[config.mk]
export PLATFORM = asap7
export DESIGN_NAME = ymux_sel_reg
export DESIGN_NICKNAME = d
export VERILOG_FILES = /design/src/rtl/ymux_sel_reg.sv
export SDC_FILE = /design/constraint.sdc
export NUM_CORES = 1
export LEC_CHECK = 0
export BUFFER_PORTS_ARGS = -buffer_cell BUFx2_ASAP7_75t_R
export CORE_UTILIZATION = 55
export CORNER = BC
export DETAILED_ROUTE_END_ITERATION = 7
export GPL_TIMING_DRIVEN = 0
export PLACE_DENSITY = 0.86
export SETUP_SLACK_MARGIN = 20.0
export SLEW_MARGIN = 20
export SYNTH_ARGS = -nofsm -noshare
export SYNTH_HDL_FRONTEND = slang
export SYNTH_SLANG_ARGS = --single-unit
export TNS_END_PERCENT = 30
[constraint.sdc]
# times in ps, capacitances in fF
create_clock -name clk -period 470 [get_ports clk]
set_clock_uncertainty 5 [all_clocks]
set_input_delay 94 -clock clk [delete_from_list [all_inputs] [get_ports clk]]
set_output_delay 94 -clock clk [all_outputs]
set_load 1 [all_outputs]
[src/rtl/ymux_sel_reg.sv]
// ymux_sel_reg
// N-channel, W-bit selector with one registered output stage.
//
// Channel choice is either direct (mode=0, channel = sel) or round-robin
// (mode=1, first valid channel at or after rr_ptr, wrapping at N).
// The chosen word is captured in a single-entry output register. That
// register can accept a new word whenever it is empty or being popped in
// the same cycle, so it sustains one word per cycle with out_ready held high.
//
// Handshake rule, identical for every input channel and for the output:
// a word moves on a rising edge exactly when its valid and ready are both
// high in the cycle before that edge. Valid never depends on ready. in_ready
// is combinational and has at most one bit set.
//
// Parameters:
//   W  - data width per channel (>= 1)
//   N  - number of input channels (2..16)
//   SW - width of sel, out_chan and the round-robin pointer
//
// Ports:
//   clk        rising-edge clock
//   reset_n    asynchronous active-low reset
//   mode       0 = direct select, 1 = round-robin
//   sel        channel index used in direct mode
//   in_data    flattened channel data; channel i is in_data[i*W +: W]
//   in_valid   per-channel valid
//   in_ready   per-channel ready (combinational, one-hot or zero)
//   out_data   registered data word
//   out_chan   index of the channel held in the output register
//   out_valid  output register holds a word
//   out_ready  consumer accepts the held word this cycle
//   out_parity (only with YMUX_SEL_PARITY_EN) XOR reduction of out_data
//
// Optional feature: define YMUX_SEL_PARITY_EN to add the out_parity port.
module ymux_sel_reg #(
  parameter int W  = 8,
  parameter int N  = 4,
  parameter int SW = $clog2(N)
) (
  input  logic            clk,
  input  logic            reset_n,
  input  logic            mode,
  input  logic [SW-1:0]   sel,
  input  logic [N*W-1:0]  in_data,
  input  logic [N-1:0]    in_valid,
  output logic [N-1:0]    in_ready,
  output logic [W-1:0]    out_data,
  output logic [SW-1:0]   out_chan,
  output logic            out_valid,
`ifdef YMUX_SEL_PARITY_EN
  output logic            out_parity,
`endif
  input  logic            out_ready
);

  // Pointer arithmetic runs one bit wider than SW so that rr_ptr + k and
  // g + 1 never overflow before being reduced modulo N.
  localparam int          SWP1  = SW + 1;
  localparam logic [SW:0] N_EXT = SWP1'(N);

  logic [W-1:0]  out_data_q,  out_data_d;
  logic [SW-1:0] out_chan_q,  out_chan_d;
  logic          out_valid_q, out_valid_d;
  logic [SW-1:0] rr_ptr_q,    rr_ptr_d;
`ifdef YMUX_SEL_PARITY_EN
  logic          out_parity_q, out_parity_d;
`endif

  logic          can_load;
  logic          grant_valid;
  logic [SW-1:0] grant_idx;
  logic [SW:0]   cand;
  logic [SW:0]   rr_next;
  logic [W-1:0]  grant_data;
  logic          transfer;

  assign can_load = !out_valid_q || out_ready;

  // Grant selection. In direct mode a grant exists whenever sel names a
  // real channel, independent of that channel's valid; in round-robin mode
  // a grant exists only when some channel is valid.
  always_comb begin
    grant_valid = 1'b0;
    grant_idx   = '0;
    cand        = '0;
    if (!mode) begin
      if ({1'b0, sel} < N_EXT) begin
        grant_valid = 1'b1;
        grant_idx   = sel;
      end
    end else begin
      for (int k = 0; k < N; k++) begin
        cand = {1'b0, rr_ptr_q} + SWP1'(k);
        if (cand >= N_EXT) begin
          cand = cand - N_EXT;
        end
        if (!grant_valid && in_valid[cand[SW-1:0]]) begin
          grant_valid = 1'b1;
          grant_idx   = cand[SW-1:0];
        end
      end
    end
  end

  // Ready goes only to the granted channel, and never while in reset
  // (the async reset empties the register, which alone would open can_load).
  always_comb begin
    in_ready = '0;
    for (int i = 0; i < N; i++) begin
      in_ready[i] = reset_n && can_load && grant_valid && (grant_idx == SW'(i));
    end
  end

  always_comb begin
    grant_data = '0;
    for (int i = 0; i < N; i++) begin
      if (grant_idx == SW'(i)) begin
        grant_data = in_data[i*W +: W];
      end
    end
  end

  assign transfer = reset_n && grant_valid && in_valid[grant_idx] && can_load;

  // Next pointer is g+1 with an explicit wrap, so non-power-of-two N works.
  always_comb begin
    rr_next = {1'b0, grant_idx} + SWP1'(1);
    if (rr_next >= N_EXT) begin
      rr_next = '0;
    end
  end

  always_comb begin
    out_data_d  = out_data_q;
    out_chan_d  = out_chan_q;
    out_valid_d = out_valid_q;
    rr_ptr_d    = rr_ptr_q;
`ifdef YMUX_SEL_PARITY_EN
    out_parity_d = out_parity_q;
`endif
    if (transfer) begin
      // A load in the same cycle as a pop overwrites the word: no bubble.
      out_data_d  = grant_data;
      out_chan_d  = grant_idx;
      out_valid_d = 1'b1;
`ifdef YMUX_SEL_PARITY_EN
      out_parity_d = ^grant_data;
`endif
      if (mode) begin
        rr_ptr_d = rr_next[SW-1:0];
      end
    end else if (out_valid_q && out_ready) begin
      out_valid_d = 1'b0;
    end
  end

  always_ff @(posedge clk or negedge reset_n) begin
    if (!reset_n) begin
      out_data_q  <= '0;
      out_chan_q  <= '0;
      out_valid_q <= 1'b0;
      rr_ptr_q    <= '0;
`ifdef YMUX_SEL_PARITY_EN
      out_parity_q <= 1'b0;
`endif
    end else begin
      out_data_q  <= out_data_d;
      out_chan_q  <= out_chan_d;
      out_valid_q <= out_valid_d;
      rr_ptr_q    <= rr_ptr_d;
`ifdef YMUX_SEL_PARITY_EN
      out_parity_q <= out_parity_d;
`endif
    end
  end

  assign out_data  = out_data_q;
  assign out_chan  = out_chan_q;
  assign out_valid = out_valid_q;
`ifdef YMUX_SEL_PARITY_EN
  assign out_parity = out_parity_q;
`endif

endmodule

=== Word level (Yosys, flattened, before mapping) ===
Cells that the tools add are included.

* Multiply operators: 0
* Order comparisons: 10
* Add/sub/neg operators: 8
* Shifts and indexed selects: 0
* Bitwise operators: 0
* Muxes and demuxes: 38
* Equality and inequality tests: 3
* Reduce and logical (&&, ||, !) cells: 21
* Div/mod/pow operators: 0

{| class="wikitable"
|+ Operator list
! kind !! count
|-
| 8-bit 2-to-1 mux || 4
|-
| 2-bit 2-to-1 mux || 14
|-
| 2-bit by 3-bit < comparator with 1-bit output (second input constant) || 5
|-
| 1-bit 2-to-1 mux || 15
|-
| 1-bit logical AND || 13
|-
| 3-bit >= comparator (second input constant) || 4
|-
| 1-bit binary-select mux with 2-bit select || 5
|-
| 2-bit by 1-bit subtractor with 2-bit output (second input constant) || 4
|-
| 2-bit by 1-bit adder with 3-bit output (second input constant) || 2
|-
| 2-bit by 2-bit adder with 3-bit output (second input constant) || 2
|-
| 2-bit == test (second input constant) || 2
|-
| 1-bit zero test || 4
|-
| 2-bit by 3-bit >= comparator with 1-bit output (second input constant) || 1
|-
| 2-bit by 1-bit == test with 1-bit output (second input constant) || 1
|-
| 2-bit zero test || 1
|-
| 2-bit AND reduction || 1
|-
| 2-bit nonzero test || 1
|-
| 1-bit logical OR || 1
|}

* Output and inout port bits: 15
* Word-level logic and storage cells: 84
* Input port bits: 42
* ROM bits: 0
* Memories: 0
* Bits in latches: 0
* Register bits: 13
* RAM bits: 0

=== Depth between registers and ports, before layout ===
* Depth in word-level cells: 24
* Mapped depth: 11
* Gate-level depth less buffers: 7

=== Worst setup path before layout ===
Ideal clock, no wire load.

* Kind: input port to output port
* Start: in in_valid[2]
* End: out in_ready[2]
* Data required time: 371.0 ps
* Path buffers: 3
* Arrival: 272.2 ps
* Cell stages on the path: 8
* Slack: 98.8 ps
* Cell sequence: BUFx4f -> INVx2 -> AND4x1 -> OA211x2 -> OA31x2 -> BUFx3 -> BUFx2 -> AND3x1

* Word-level cells in the longest chain between the ends: 18
* Elaborated cells on any way between the ends: 30
* Classes of those cells: 1 x eq/ne; 21 x mux; 8 x reduce/logical

{| class="wikitable"
|+ RTL lines
! element !! line !! text
|-
| start, declared || 45 || <nowiki>input logic [N-1:0] in_valid,</nowiki>
|-
| 1-bit binary-select mux with 2-bit select || 97 || <nowiki>if (!grant_valid && in_valid[cand[SW-1:0]]) begin</nowiki>
|-
| 1-bit 2-to-1 mux (implied by the code) || 97 ||
|-
| 1-bit 2-to-1 mux || 97 ||
|-
| 1-bit 2-to-1 mux || 86 || <nowiki>if (!mode) begin</nowiki>
|-
| 1-bit zero test || 97 ||
|-
| 1-bit logical AND || 97 ||
|-
| 1-bit 2-to-1 mux || 97 ||
|-
| 1-bit 2-to-1 mux || 86 ||
|-
| (+2 left out) || - ||
|-
| 1-bit 2-to-1 mux || 97 ||
|-
| 1-bit 2-to-1 mux || 86 ||
|-
| 1-bit zero test || 97 ||
|-
| 1-bit logical AND || 97 ||
|-
| 2-bit 2-to-1 mux or 1-bit 2-to-1 mux (tied branches) || 97 ||
|-
| 2-bit 2-to-1 mux or 1-bit 2-to-1 mux (tied branches) || 86 ||
|-
| 2-bit == test or 1-bit logical AND (tied branches) || 110 || <nowiki>in_ready[i] = reset_n && can_load && grant_valid && (grant_idx == SW'(i));</nowiki>
|-
| 1-bit logical AND * || 110 ||
|-
| end, declared || 46 || <nowiki>output logic [N-1:0] in_ready,</nowiki>
|}

Every way passes the cells marked *; elsewhere a longest branch is shown, timed or not. The select of a mux whose other input is x is not followed.

=== Worst setup path after layout ===
* Start: in in_valid[3]
* End: out in_ready[3]

Same word-level chain as after synthesis.

==> flow_summary.ini <==
[status]
status = finished clean

[floorplan]
ioPinCount = 57
rows = 23
die_w_um = 8.293
die_area_um2 = 68.77
initial_core_util = 0.5600
die-height_um = 8.293
core_area_um2 = 38.90

[cells_and_area]
final_nets = 284
final_cell_mix = BUFx2 (62), NAND2x1 (23), INVx1 (18)
multi_input_area_um2 = 14.17
diodes = 0
seq_area_um2 = 4.928
synthToLayoutAreaGrowth_pct = 27.98
final_common_cell = BUFx2
layout-drive-gt1-share = 0.4481
fillCellCount = 219

[setup_path]
cp_max_fo = 10
critPathArrivalTime_ps = 310
worst-r2r-setup-slack_ps = 201
critPathRequiredTime_ps = 371
r2r-end = out_data[2]$_DFFE_PN0P_
r2r_start = rr_ptr_q[0]$_DFFE_PN0P_
r2r_cells = 10
cp-start-kind = input pin
worstSetupPathType = input pin to output pin
crit_path_end_kind = output pin

[grt]
grt_pass1_vias = 1738
overflow = 0
grt_pass1_wl_um = 753
grt_use_total = 0.08501
grt_max_degree = 15

[yosys]
ys_ff_latch = 13
ys_seq_area_frac = 0.2262
ys_warn_count = 1
syn_area_um2 = 21.78
ys_types = 32
syn_area_per_cell_um2 = 0.1274
synthCells = 171
synthArstFlopShare = 1.000
synth_ff_type = DFFASRHQNx1

[placed_design]
dp_hpwl_um = 360.5
gp_congestion = 0.5023
io_buffer_count = 54
dp_slack_ps = 61.94

[route]
vias_per_cell = 6.150
drt-total-wl_um = 442
vias = 1765
route.detailed.drc = 0
route.m4.wl_um = 41
drt_iter0_drc = 6
firstDrtPassIters = 2
wl_m3_um = 203
wl_m2_um = 159
wl_per_cell_um = 1.540
ant_nets = 0

[power_and_ir_drop]
powerDensity_mw_per_mm2 = 11570
power_frac_seq = 0.255
leakagePower_nw = 14.76
pwr-share-comb = 0.668
p_sw_w = 0.0001353
clkPwrFrac = 0.077
swShare = 0.4195
internal_power_w = 0.0001872
ir_worst_vdd_uv = 3299

[cts]
clk_pin_slew_ps = 17
cts_tree = built
cts_setup_buffers = 0
clockBufferDepth = 2
cts_hold_buf = 0
cts_root_buf = BUFx2
insertion_delay_ps = 30
clock-sinks = 13
htree_levels = 1
numCtsBuffers = 3
cts_resized = 0

[hold_path]
holdPathEnd = out_chan[0]$_DFFE_PN0P_
hold_class = register to register
hp-start = out_chan[0]$_DFFE_PN0P_
min_path_cells = 1

[sta]
tightest_slew_ps = 44.68
rsz0062_at_grt = false
setup_tns_ps = 0
setup_viol_count_final = 0
fmax_ghz = 2.443
layout_setup_ws_ps = 60.64
max-slew-margin-rel = 0.8604
final-max-slew-violation-count = 0
fin_crit_sh = 0.8710
layout_min_cycle_time_ps = 409.4
finalHoldViolCount = 0

[run]
maxCapViolations = 0
[final cells by class]
cell class | instances | area share
flip-flops and latches | 13 | 0.1768
tie cells | 13 | 0.02040
repair buffers | 54 | 0.1412
multi-input cells | 122 | 0.5084
plain buffers | 14 | 0.06015
well taps | 46 | 0.04812
inverters | 21 | 0.03452
clock buffers | 4 | 0.01046
[cell usage after synthesis (all sizes together) (4+ instances only)]
| master | number | area share |
|---|---|---|
| OA21 | 7 | 0.033 |
| AO21 | 7 | 0.028 |
| OA211 | 7 | 0.037 |
| OR3 | 13 | 0.052 |
| NOR2 | 7 | 0.031 |
| OA31 | 4 | 0.040 |
| AOI211 | 7 | 0.056 |
| OAI21 | 9 | 0.048 |
| DFFASRHQN | 13 | 0.23 |
| BUF | 14 | 0.077 |
| NAND2 | 24 | 0.099 |
| AO31 | 8 | 0.086 |
| AND3 | 12 | 0.048 |
| INV | 21 | 0.044 |
[per-stage QoR]
step | instances | hold WS [ps] | instance area [um^2] | total power [W] | utilization
after floorplan | 183 | 33.07 | 22.31 | 0.0002548 | -
after global placement | 283 | 34.27 | 27.59 | 0.0002972 | 0.7091
after detailed placement | 283 | 35.23 | 27.59 | 0.0002994 | 0.7091
after CTS | 287 | 35.26 | 27.88 | 0.0003237 | 0.7166
after global routing | 287 | 36.57 | 27.88 | 0.0003359 | 0.7166
final | 287 | 35.65 | 27.88 | 0.0003225 | 0.7166
[critical path, stage by stage]
cell and delay (ps):
BUFx2 13, BUFx6f 15, INVx1 12, AND4x1 23
OA211x2 24, OA31x2 32, BUFx3 25, BUFx2 32
AND3x1 22, BUFx2 14
[power groups by stage]
| stage | clock [W] | sequential [W] | combinational [W] |
|---|---|---|---|
| 5_1_grt | 0.0000269 | 0.0000833 | 0.000226 |
| 3_5_place_dp | 0 | 0.0000834 | 0.000216 |
| 4_1_cts | 0.0000251 | 0.0000823 | 0.000216 |
| 3_3_place_gp | 0 | 0.0000834 | 0.000214 |
| 6_report | 0.0000249 | 0.0000822 | 0.000215 |
| 2_1_floorplan | 0 | 0.0000821 | 0.000173 |
[flip-flops by register name, indices dropped and copies added, names as in the netlist]
register	count
rr_ptr_q	2
out_chan	2
out_valid	1
out_data	8
[cell families after synthesis]
| logic type | Yosys count | synth area share |
|---|---|---|
| compound gates | 52 | 0.3454 |
| xor+xnor | 1 | 0.007363 |
| buf+inv | 35 | 0.1212 |
| flops | 13 | 0.2262 |
| other cells | 1 | 0.002008 |
| simple gates | 69 | 0.2979 |
[how the worst max path moves through the flow]
| stage | startpoint | endpoint | slack [ps] | cells past startpoint |
|---|---|---|---|---|
| after global placement | in_valid[3] | in_ready[3] | 63 | 10 |
| after floorplan | in_valid[2] | in_ready[2] | 99 | 8 |
| after detailed placement | in_valid[3] | in_ready[2] | 62 | 10 |
| after CTS | in_valid[3] | in_ready[2] | 62 | 10 |
| after global routing | in_valid[3] | in_ready[2] | 55 | 10 |
| final | in_valid[3] | in_ready[3] | 61 | 10 |
[metal layers]
layer | vias to the layer above | part of all wire | track usage
M1 | 724 | - | -
M2 | 903 | 0.36 | 0.1851
M5 | 0 | 0.084 | 0.06022
M6 | 0 | 0 | 0
M4 | 32 | 0.093 | 0.02317
M3 | 106 | 0.46 | 0.1533
M7 | - | 0 | 0
No activity file was read; power rests on OpenSTA's default activity.
